<file path="src/rtl/m_uart_txarb_pkg.sv">
// Shared types and constants for the UART transmit arbiter.
// The FSM encoding is exported so benches can observe the state.
package m_uart_txarb_pkg;

    typedef enum logic [1:0] {
        TXARB_IDLE = 2'd0,
        TXARB_CON  = 2'd1,
        TXARB_DUMP = 2'd2
    } txarb_state_e;

    localparam logic [7:0] ASCII_CR = 8'h0D;
    localparam logic [7:0] ASCII_LF = 8'h0A;

    // Index of the LF byte, the last byte of a dump message.
    localparam logic [3:0] DUMP_LAST_IDX = 4'd9;

endpackage

</file>
<file path="src/rtl/m_uart_txarb_if.sv">
// Bus between the console/debug producers plus the serializer and the arbiter.
// master = producer/serializer side, slave = the arbiter.
interface m_uart_txarb_if;
    logic [7:0]  con_data;
    logic        con_we;
    logic        con_full;
    logic        dbg_req;
    logic [31:0] dbg_word;
    logic        dbg_busy;
    // tx handshake: a byte moves when tx_valid & tx_ready at posedge; once tx_valid
    // is high, tx_data holds and tx_valid stays high until that transfer (reset aside).
    logic [7:0]  tx_data;
    logic        tx_valid;
    logic        tx_ready;
    logic        ovf;
    logic        ovf_clr;

    modport master (
        output con_data, con_we, dbg_req, dbg_word, tx_ready, ovf_clr,
        input  con_full, dbg_busy, tx_data, tx_valid, ovf
    );

    modport slave (
        input  con_data, con_we, dbg_req, dbg_word, tx_ready, ovf_clr,
        output con_full, dbg_busy, tx_data, tx_valid, ovf
    );
endinterface

</file>
<file path="src/rtl/m_uart_txarb_fifo.sv">
// Synchronous console FIFO with registered count; exposes head and the entry after it
// so the arbiter can present consecutive bytes without a bubble.
module m_uart_txarb_fifo #(
    parameter int DEPTH = 16,
    parameter int W     = 8
) (
    input  logic                     clk,
    input  logic                     rst,
    input  logic                     push,
    input  logic [W-1:0]             wdata,
    input  logic                     pop,
    output logic [W-1:0]             head,
    output logic [W-1:0]             next_head,
    output logic [$clog2(DEPTH):0]   count,
    output logic                     full,
    output logic                     empty
);
    localparam int AW = $clog2(DEPTH);

    logic [W-1:0]  mem [DEPTH];
    logic [AW-1:0] wptr;
    logic [AW-1:0] rptr;
    logic [AW-1:0] rptr_inc;

    assign rptr_inc  = rptr + AW'(1);
    assign head      = mem[rptr];
    assign next_head = mem[rptr_inc];
    assign full      = (count == (AW+1)'(DEPTH));
    assign empty     = (count == '0);

    always_ff @(posedge clk) begin
        if (push) mem[wptr] <= wdata;
    end

    // Pointers wrap naturally because DEPTH is a power of two.
    always_ff @(posedge clk or posedge rst) begin
        if (rst) begin
            wptr  <= '0;
            rptr  <= '0;
            count <= '0;
        end else begin
            if (push) wptr <= wptr + AW'(1);
            if (pop)  rptr <= rptr_inc;
            case ({push, pop})
                2'b10:   count <= count + (AW+1)'(1);
                2'b01:   count <= count - (AW+1)'(1);
                default: count <= count;
            endcase
        end
    end
endmodule

</file>
<file path="src/rtl/m_uart_txarb.sv">
// Shares one UART transmitter between the buffered console stream and an atomic
// 10-byte hex dump (8 hex chars + CR + LF), alternating fairly under contention.
module m_uart_txarb
    import m_uart_txarb_pkg::*;
#(
    parameter int CON_DEPTH = 16,
    parameter int MAX_BURST = 8,
    parameter bit UPPER_HEX = 1'b1
) (
    input  logic          clk,
    input  logic          rst,
    m_uart_txarb_if.slave bus,
    output txarb_state_e  state_dbg
);
    localparam int AW = $clog2(CON_DEPTH);
    localparam int BW = $clog2(MAX_BURST + 1);
    localparam logic [BW-1:0] BURST_MAX = BW'(MAX_BURST);

    txarb_state_e  state, state_nx;
    logic [7:0]    tx_data, tx_data_nx;
    logic          tx_valid, tx_valid_nx;
    logic [BW-1:0] burst, burst_nx;
    logic          last_con, last_con_nx;
    logic [3:0]    idx, idx_nx;
    logic [31:0]   dump_word;
    logic          busy;
    logic          dump_done;
    logic          dump_pending;
    logic          ovf;
    logic          transfer;
    logic          fifo_push, fifo_pop, fifo_full, fifo_empty;
    logic [7:0]    fifo_head, fifo_next;
    logic [AW:0]   fifo_count;

    function automatic logic [7:0] hex_char(input logic [3:0] n);
        if (n < 4'd10) return 8'h30 + {4'h0, n};
        return (UPPER_HEX ? 8'h41 : 8'h61) + {4'h0, n} - 8'd10;
    endfunction

    // Byte i of the dump message: nibbles MSB first, then CR, then LF.
    function automatic logic [7:0] dump_byte(input logic [31:0] w, input logic [3:0] i);
        case (i)
            4'd8:    return ASCII_CR;
            4'd9:    return ASCII_LF;
            default: return hex_char(w[{~i[2:0], 2'b00} +: 4]);
        endcase
    endfunction

    assign transfer     = tx_valid & bus.tx_ready;
    assign fifo_push    = bus.con_we & ~fifo_full;
    assign dump_pending = busy & (state != TXARB_DUMP);

    m_uart_txarb_fifo #(.DEPTH(CON_DEPTH), .W(8)) u_fifo (
        .clk       (clk),
        .rst       (rst),
        .push      (fifo_push),
        .wdata     (bus.con_data),
        .pop       (fifo_pop),
        .head      (fifo_head),
        .next_head (fifo_next),
        .count     (fifo_count),
        .full      (fifo_full),
        .empty     (fifo_empty)
    );

    always_ff @(posedge clk or posedge rst) begin
        if (rst) begin
            state    <= TXARB_IDLE;
            tx_data  <= 8'h00;
            tx_valid <= 1'b0;
            burst    <= '0;
            last_con <= 1'b0;
            idx      <= 4'd0;
        end else begin
            state    <= state_nx;
            tx_data  <= tx_data_nx;
            tx_valid <= tx_valid_nx;
            burst    <= burst_nx;
            last_con <= last_con_nx;
            idx      <= idx_nx;
        end
    end

    // The displayed console byte stays in the FIFO until it is transferred, so the
    // FIFO count covers every byte not yet handed to the serializer.
    always_comb begin
        state_nx    = state;
        tx_data_nx  = tx_data;
        tx_valid_nx = tx_valid;
        burst_nx    = burst;
        last_con_nx = last_con;
        idx_nx      = idx;
        fifo_pop    = 1'b0;
        dump_done   = 1'b0;
        case (state)
            TXARB_IDLE: begin
                if (!fifo_empty && (!dump_pending || !last_con)) begin
                    state_nx    = TXARB_CON;
                    tx_data_nx  = fifo_head;
                    tx_valid_nx = 1'b1;
                    burst_nx    = BW'(1);
                end else if (dump_pending) begin
                    state_nx    = TXARB_DUMP;
                    idx_nx      = 4'd0;
                    tx_data_nx  = dump_byte(dump_word, 4'd0);
                    tx_valid_nx = 1'b1;
                end
            end
            TXARB_CON: begin
                if (transfer) begin
                    fifo_pop = 1'b1;
                    if (fifo_count > (AW+1)'(1) && !(burst == BURST_MAX && dump_pending)) begin
                        tx_data_nx = fifo_next;
                        if (burst < BURST_MAX) burst_nx = burst + BW'(1);
                    end else begin
                        state_nx    = TXARB_IDLE;
                        tx_valid_nx = 1'b0;
                        last_con_nx = 1'b1;
                        burst_nx    = '0;
                    end
                end
            end
            TXARB_DUMP: begin
                if (transfer) begin
                    if (idx == DUMP_LAST_IDX) begin
                        state_nx    = TXARB_IDLE;
                        tx_valid_nx = 1'b0;
                        last_con_nx = 1'b0;
                        dump_done   = 1'b1;
                    end else begin
                        idx_nx     = idx + 4'd1;
                        tx_data_nx = dump_byte(dump_word, idx + 4'd1);
                    end
                end
            end
            default: begin
                state_nx    = TXARB_IDLE;
                tx_valid_nx = 1'b0;
            end
        endcase
    end

    // Requests arriving while busy (including the LF cycle) are ignored.
    always_ff @(posedge clk or posedge rst) begin
        if (rst) begin
            busy      <= 1'b0;
            dump_word <= 32'h0;
        end else if (dump_done) begin
            busy <= 1'b0;
        end else if (bus.dbg_req && !busy) begin
            busy      <= 1'b1;
            dump_word <= bus.dbg_word;
        end
    end

    always_ff @(posedge clk or posedge rst) begin
        if (rst)                           ovf <= 1'b0;
        else if (bus.con_we && fifo_full)  ovf <= 1'b1;
        else if (bus.ovf_clr)              ovf <= 1'b0;
    end

    assign bus.con_full = fifo_full;
    assign bus.dbg_busy = busy;
    assign bus.tx_data  = tx_data;
    assign bus.tx_valid = tx_valid;
    assign bus.ovf      = ovf;
    assign state_dbg    = state;
endmodule
</file>
<file path="src/flat_wrapper.sv">
// flat-port wrapper written by rule: the top's interface ports become plain ports
module m_uart_txarb_flat import m_uart_txarb_pkg::*;
#(
    parameter int CON_DEPTH = 16,
    parameter int MAX_BURST = 8,
    parameter bit UPPER_HEX = 1'b1
)
  (clk, rst, state_dbg, bus_con_data, bus_con_we, bus_dbg_req, bus_dbg_word, bus_tx_ready, bus_ovf_clr, bus_con_full, bus_dbg_busy, bus_tx_data, bus_tx_valid, bus_ovf);
  m_uart_txarb_if bus_i ();
  input  logic clk;
  input  logic rst;
  output txarb_state_e state_dbg;
  input wire logic [$bits(bus_i.con_data)-1:0] bus_con_data;
  input wire logic [$bits(bus_i.con_we)-1:0] bus_con_we;
  input wire logic [$bits(bus_i.dbg_req)-1:0] bus_dbg_req;
  input wire logic [$bits(bus_i.dbg_word)-1:0] bus_dbg_word;
  input wire logic [$bits(bus_i.tx_ready)-1:0] bus_tx_ready;
  input wire logic [$bits(bus_i.ovf_clr)-1:0] bus_ovf_clr;
  output wire logic [$bits(bus_i.con_full)-1:0] bus_con_full;
  output wire logic [$bits(bus_i.dbg_busy)-1:0] bus_dbg_busy;
  output wire logic [$bits(bus_i.tx_data)-1:0] bus_tx_data;
  output wire logic [$bits(bus_i.tx_valid)-1:0] bus_tx_valid;
  output wire logic [$bits(bus_i.ovf)-1:0] bus_ovf;
  assign bus_i.con_data = bus_con_data;
  assign bus_i.con_we = bus_con_we;
  assign bus_i.dbg_req = bus_dbg_req;
  assign bus_i.dbg_word = bus_dbg_word;
  assign bus_i.tx_ready = bus_tx_ready;
  assign bus_i.ovf_clr = bus_ovf_clr;
  assign bus_con_full = bus_i.con_full;
  assign bus_dbg_busy = bus_i.dbg_busy;
  assign bus_tx_data = bus_i.tx_data;
  assign bus_tx_valid = bus_i.tx_valid;
  assign bus_ovf = bus_i.ovf;
  m_uart_txarb #(.CON_DEPTH(CON_DEPTH), .MAX_BURST(MAX_BURST), .UPPER_HEX(UPPER_HEX)) u_core (.clk(clk), .rst(rst), .bus(bus_i), .state_dbg(state_dbg));
endmodule
</file>
<file path="config.mk">
export PLATFORM = ihp-sg13g2
export DESIGN_NAME = m_uart_txarb_flat
export DESIGN_NICKNAME = d
export VERILOG_FILES = /design/src/rtl/m_uart_txarb_pkg.sv /design/src/rtl/m_uart_txarb_if.sv /design/src/rtl/m_uart_txarb_fifo.sv /design/src/rtl/m_uart_txarb.sv /design/src/flat_wrapper.sv
export SDC_FILE = /design/constraint.sdc
export NUM_CORES = 1
export LEC_CHECK = 0
export ABC_AREA = 1
export BUFFER_PORTS_ARGS = -buffer_cell sg13g2_buf_2
export CAP_MARGIN = 30
export CORE_ASPECT_RATIO = 0.75
export CORE_MARGIN = 20
export CORE_UTILIZATION = 35
export CTS_CLUSTER_SIZE = 8
export DETAILED_ROUTE_END_ITERATION = 10
export GPL_TIMING_DRIVEN = 1
export PLACE_DENSITY = 0.57
export REMOVE_ABC_BUFFERS = 1
export SLEW_MARGIN = 20
export SYNTH_ARGS = -nofsm -noshare
export SYNTH_HDL_FRONTEND = slang
export SYNTH_HIERARCHICAL = 1
export SYNTH_SLANG_ARGS = --single-unit
</file>
<file path="constraint.sdc">
create_clock -name clk -period 1.8 [get_ports clk]
set_input_delay 0 -clock clk [delete_from_list [all_inputs] [get_ports clk]]
set_output_delay 0 -clock clk [all_outputs]
set_load 0.02 [all_outputs]
</file>
==> results of run 1 <==
## power by group through the flow
stage	Combinational, mW	Clock [mW]	Sequential, mW
floorplan	1.52	0	8.45
global placement	1.97	0	8.74
detailed placement	2.02	0	8.76
CTS	2.10	4.06	8.71
global route	2.41	4.24	8.84
finish	2.12	4.03	8.71
## synthesized netlist by cell type, drive strengths merged
library cell,n,area (um^2)
a21o,5,63.5
a21oi,83,786
a221oi,15,218
a22oi,96,1040
and2,1,9.07
buf,76,1050
dfrbpq,195,9550
inv,75,443
mux2,29,526
nand2,252,1920
nand2b,9,87.1
nand3,87,789
nand3b,5,63.5
nand4,14,152
nor2,93,704
nor2b,9,81.6
nor3,9,96.2
nor4,1,10.9
o21ai,120,1090
tiehi,1,7.26
xnor2,10,145
xor2,2,29.0
## flip-flops by register name, summed over array words and instances, names as in the netlist
register	count
u_core/state_dbg	2
u_core/bus.dbg_busy	1
u_core/bus.ovf	1
u_core/bus.tx_valid	1
u_core/u_fifo/wptr	4
u_core/u_fifo/count	5
u_core/last_con	1
u_core/burst	4
u_core/bus.tx_data	8
u_core/idx	4
u_core/u_fifo/mem	128
u_core/dump_word	32
u_core/u_fifo/rptr	4
## cell type report
type	instances	area, um^2	area share (%)
Tie cell	128	929	4.09
Sequential cell	195	9550	42.0
Clock inverter	3	16.3	0.0718
Timing Repair Buffer	249	2470	10.9
Clock buffer	49	1500	6.62
Inverter	75	443	1.95
Multi-Input combinational cell	840	7810	34.4
## critical path, stage by stage (launching register included)
cell      delay (ns)
dfrbpq_1        0.25
inv_1           0.05
nor2_1          0.10
buf_8           0.12
buf_2           0.11
buf_1           0.15
a22oi_1         0.10
nand3_1         0.06
a21oi_1         0.09
nor2_1          0.17
a21o_1          0.15
a221oi_1        0.04
a21oi_2         0.09
## metrics by stage
stage / worst slack (ns) / total power, mW / setup TNS [ns] / area (um^2)
final: 0.187 / 14.9 / 0 / 22700
after global routing: 0.0265 / 15.5 / 0 / 22700
after CTS: 0.148 / 14.9 / 0 / 22700
after detailed placement: 0.160 / 10.8 / 0 / 20400
after global placement: 0.179 / 10.7 / 0 / 20400
after floorplan: -0.472 / 9.96 / -12.93 / 18700
## metal layers
metal   track usage, %  vias to the layer above  wire, um
Metal1               -                     4830         -
Metal2            15.7                     4258     19800
Metal3            15.3                      195     23300
Metal4               0                        6       939
Metal5               0                        -        61
## layout by cell type (no fill, tap or decap), drive strengths merged
cell type      n
nand2        252
buf          252
dfrbpq       195
tiehi        128
o21ai        120
a22oi         96
nor2          93
nand3         87
a21oi         83
inv           78
dlygate4sd3   46
mux2          29
a221oi        15
nand4         14
xnor2         10
nand2b         9
nor2b          9
nor3           9
nand3b         5
a21o           5
xor2           2
nor4           1
and2           1
## timing repair
action | in CTS | in global routing
gates resized for setup | 0 | 1
endpoints found under the setup margin | 0 | 7
setup buffers | 0 | 1
hold endpoints to repair | 75 | 0
hold buffers | 46 | 0
## kinds of logic (layout without fill, tap and decap cells)
kind of cell,Yosys count,count (layout),synth area share (%)
compound gates,319,319,16.9
flops,195,195,50.6
simple gates,480,480,20.7
xor+xnor,12,12,0.923
mux,29,29,2.79
other cells,1,128,0.0385
buf+inv,151,376,7.93
## worst paths after layout
kind / slack [ns] / endpoint / startpoint / depth (start not counted)
min: 0.17 / u_core/dump_word[31] / bus_dbg_word[31] / 4
min in group asynchronous: 0.34 / u_core/idx[3] / rst / 3
min reg2reg: 0.30 / u_core/dump_word[12] / u_core/dump_word[12] / 2
max in group asynchronous: 0.89 / u_core/dump_word[21] / rst / 6
max: 0.19 / u_core/bus.tx_data[1] / u_core/u_fifo/rptr[0] / 12
max reg2reg: 0.19 / u_core/bus.tx_data[1] / u_core/u_fifo/rptr[0] / 12
==> run metrics, run 1 <==
total global-route track usage 7.78%; YS warnings 5; clock-pin slew on the worst setup and hold paths 0.03 ns; fillcell total 3234; minimum clock period 1.61 ns; Synth cell types 34; Max Fclk 620 MHz; Crit. End Element flop; DRT Pass-1 Iters 4; sequential area share after synthesis 50.6%; unrepaired setup endpoints after global routing no; CTS tree built; Cells after DPL 1440; via/cell ratio 6.04; Hold Violations, Final 0; port bufs 59; Pint 11.5 mW; gpl congestion 0.492; row cnt 52; Worst-Skew Late Latency 0.38 ns; area grow syn2layout 20.5%; Flop pwr share 58.6%; Slew Viols, Final 0; die height 241 um; Num CTS Buffers 49; first-pass GRT wire length 66600 um; Post-Syn Area 18900 um^2; Layout Skew 0.00798 ns; Tapcells 0; Clk pwr share 27.1%; Peak VDD IR 7.96 mV; Switching Fraction 22.8%; final cell count without fillers 1539; # H-tree levels 5; Worst EP required 2.06 ns; drc violations 0; n_diodes 0; Final nets 1584; synthesis-stage register bit count 195; largest net degree at the start of global routing 17; slew margin rel. 87.6%; Initial Util 35.8%; switching power 3.38 mW; run status finished, violations left; fin crit share 89.6%; worst min-delay path class in -> reg; Final setup viols 0; Syn Area/Cell 15.9 um^2; pwr dens 653 nW/um^2; DR vias 9289; WL final 44000 um; Comb power frac 14.3%; TritonCTS Sinks 195; root buf cell buf_8; wire length per cell 28.6 um; Core Box Area 52600 um^2; Final Hold Slack 0.172 ns; Longest Clk Path Bufs 3; Mapped Cells 1187; Max Fanout on Critical Path 7; Max Cap Viol 0; die area 74300 um^2; die width 308 um; num ports 60; initial antenna violation count 0; vias in the first global route 9634; share of cells above drive strength 1 12.1%; DRT iter0 DRCs 448; crit path launch type flop; Post-Route Utilization 43.2%; failing checks fanout limit; grt ovf 0; kind of critical path reg -> reg; Routed Antenna Nets 0; dpl hpwl 34700 um; Pleak 1990 nW; crit path DAT 1.87 ns; worst slew pin tran 0.311 ns; max-fanout violation count 1
(Power assumes the default switching activity.)
==> inputs of run 2 (changes only) <==
--- a/config.mk
+++ b/config.mk
@@ -6,13 +6,14 @@
 export NUM_CORES = 1
 export LEC_CHECK = 0
 export ABC_AREA = 1
-export BUFFER_PORTS_ARGS = -buffer_cell sg13g2_buf_2
+export ABC_CLOCK_PERIOD_IN_PS = 1400
 export CAP_MARGIN = 30
 export CORE_ASPECT_RATIO = 0.75
 export CORE_MARGIN = 20
 export CORE_UTILIZATION = 35
 export CTS_CLUSTER_SIZE = 8
 export DETAILED_ROUTE_END_ITERATION = 10
+export DONT_BUFFER_PORTS = 1
 export GPL_TIMING_DRIVEN = 1
 export PLACE_DENSITY = 0.57
 export REMOVE_ABC_BUFFERS = 1
==> constraint.sdc (replaced) <==
create_clock -name clk -period 1.4 [get_ports clk]
set_input_delay 0 -clock clk [delete_from_list [all_inputs] [get_ports clk]]
set_output_delay 0 -clock clk [all_outputs]
set_load 0.02 [all_outputs]
==> run metrics, run 2 (synthesized netlist as in run 1, its figures left out) <==
dpl hpwl 33600 um; Worst EP required 1.65 ns; routed wl Metal3 22700 um; slew margin rel. 88.6%; grt ovf 0; Initial Util 35.8%; clock-pin slew on the worst setup and hold paths 0.03 ns; worst-path cell chain nand2_2, inv_4, buf_8, buf_16, buf_1, a21oi_1, nand3_1, nand3_1, nand2_2, a21o_1, a221oi_1, a22oi_1; Worst-Skew Late Latency 0.38 ns; area grow syn2layout 29.1%; first-pass GRT wire length 66000 um; CP max-delay cell dfrbpq_2; worst path bufs/invs 4; share of cells above drive strength 1 16.5%; crit path DAT 1.65 ns; WP depth 12; max-fanout violation count 1; biggest regs u_core/u_fifo/mem (128), u_core/dump_word (32), u_core/bus.tx_data (8); failing checks hold timing, fanout limit; num ports 60; Post-Route Utilization 46.3%; r2r worst-path depth 12; Pleak 1930 nW; fin crit share 99.7%; port bufs 0; Worst Min Path Start bus_tx_ready; Routed Antenna Nets 0; n_diodes 0; Crit. End Element flop; Final setup viols 0; die area 74300 um^2; switching power 4.43 mW; commonest non-fill, non-tap cell in the layout nand2_1; Metal4 WL 1180 um; gpl congestion 0.479; row cnt 52; die width 308 um; wire length per cell 27.7 um; Layout Skew 0.0122 ns; Tapcells 0; DRT iter0 DRCs 489; wire length on Metal2 20500 um; root buf cell buf_8; run status finished, violations left; Max Cap Viol 0; Max Fanout on Critical Path 6; Hold Path Stages 3; Switching Fraction 22.8%; vias in the first global route 9448; pwr dens 798 nW/um^2; Num CTS Buffers 49; TritonCTS Sinks 195; total global-route track usage 7.70%; total power 19.5 mW; reg2reg end u_core/bus.tx_data[4]; worst slew pin tran 0.285 ns; die height 241 um; largest net degree at the start of global routing 17; # H-tree levels 5; Clk pwr share 26.4%; Pint 15.0 mW; Biggest register u_core/u_fifo/mem; WL final 44500 um; Peak VDD IR 27.1 mV; reg2reg setup slack 0.004 ns; Final nets 1652; FF-to-FF Start u_core/u_fifo/rptr[0]; DRT Pass-1 Iters 4; initial antenna violation count 0; drc violations 0; most frequent cells in the layout 208 x nand2_1, 187 x dfrbpq_1, 161 x buf_1, 128 x tiehi, 120 x o21ai_1; Worst path max stage delay 0.21 ns; worst min-delay path class in -> reg; Core Box Area 52600 um^2; Flop pwr share 57.5%; kind of critical path reg -> reg; Slew Viols, Final 0; Largest register FFs 128; Longest Clk Path Bufs 3; fillcell total 3113; unrepaired setup endpoints after global routing yes; Hold Violations, Final 5; via/cell ratio 5.97; minimum clock period 1.40 ns; Comb power frac 16.1%; crit path launch type flop; Final Hold Slack -0.0227 ns; Max Fclk 716 MHz; Hold Path End u_core/state_dbg[1]; DR vias 9599; kind of cell adding the most delay to the critical path compound AO/OA/AOI/OAI gates; CTS tree built
==> run 2: tightest hold or removal path, stage by stage <==
cell and delay [ns]:
nand2_1 0.08, a21oi_1 0.07, o21ai_1 0.13
==> run 2: power groups by stage <==
| stage | logic, mW | clock network [mW] | registers (mW) |
|---|---|---|---|
| after CTS | 2.94 | 5.19 | 11.2 |
| after global placement | 2.74 | 0 | 11.2 |
| final | 3.12 | 5.14 | 11.2 |
| after global routing | 3.49 | 5.43 | 11.3 |
| after detailed placement | 2.81 | 0 | 11.2 |
| after floorplan | 1.95 | 0 | 10.9 |
==> run 2: final cells by class <==
cell class | count | area [um^2] | area share [%]
flip-flops and latches | 195 | 9570 | 39.3
multi-input cells | 840 | 8000 | 32.8
repair buffers | 317 | 3890 | 16.0
clock buffers | 49 | 1500 | 6.17
tie cells | 128 | 929 | 3.81
inverters | 75 | 457 | 1.88
clock inverters | 3 | 16.3 | 0.0670
==> run 2: worst max-delay path by stage <==
stage,from,to,slack (ns)
2_1_floorplan,u_core/u_fifo/rptr[0],u_core/bus.tx_data[1],-0.87
3_3_place_gp,u_core/u_fifo/rptr[1],u_core/bus.tx_data[3],-0.11
3_5_place_dp,u_core/u_fifo/rptr[0],u_core/bus.tx_data[4],-0.13
4_1_cts,u_core/u_fifo/count[2],u_core/u_fifo/count[4],-0.02
5_1_grt,u_core/u_fifo/rptr[0],u_core/bus.tx_data[4],-0.07
6_report,u_core/u_fifo/rptr[0],u_core/bus.tx_data[4],0.004
==> run 2: timing repair <==
action,4_1_cts,5_1_grt
hold buffers,48,0
setup buffers,6,46
resized for setup,23,82
pin swaps,6,49
hold endpoints to repair,111,0
setup endpoints to repair,13,167
==> run 2: per-stage QoR <==
stage	hold slack, ns	TNS, ns	std cells	cell area, um^2	setup slack (ns)
floorplan	0.0809	-31.99	1238	18700	-0.872
global placement	0.0851	-0.197	1456	21100	-0.114
detailed placement	0.0951	-0.615	1458	21100	-0.132
CTS	0.0126	-0.0213	1564	23600	-0.0173
global route	0.0116	-0.379	1607	24400	-0.0665
finish	-0.0227	0	1607	24400	0.00416
==> run 2: routing by layer <==
layer / vias to the layer above / GRT usage [%] / share of wire, %
Metal1: 4963 / - / -
Metal2: 4410 / 15.8 / 46
Metal3: 220 / 15.0 / 51
Metal4: 6 / 0.0978 / 2.6
Metal5: - / 0 / 0.065
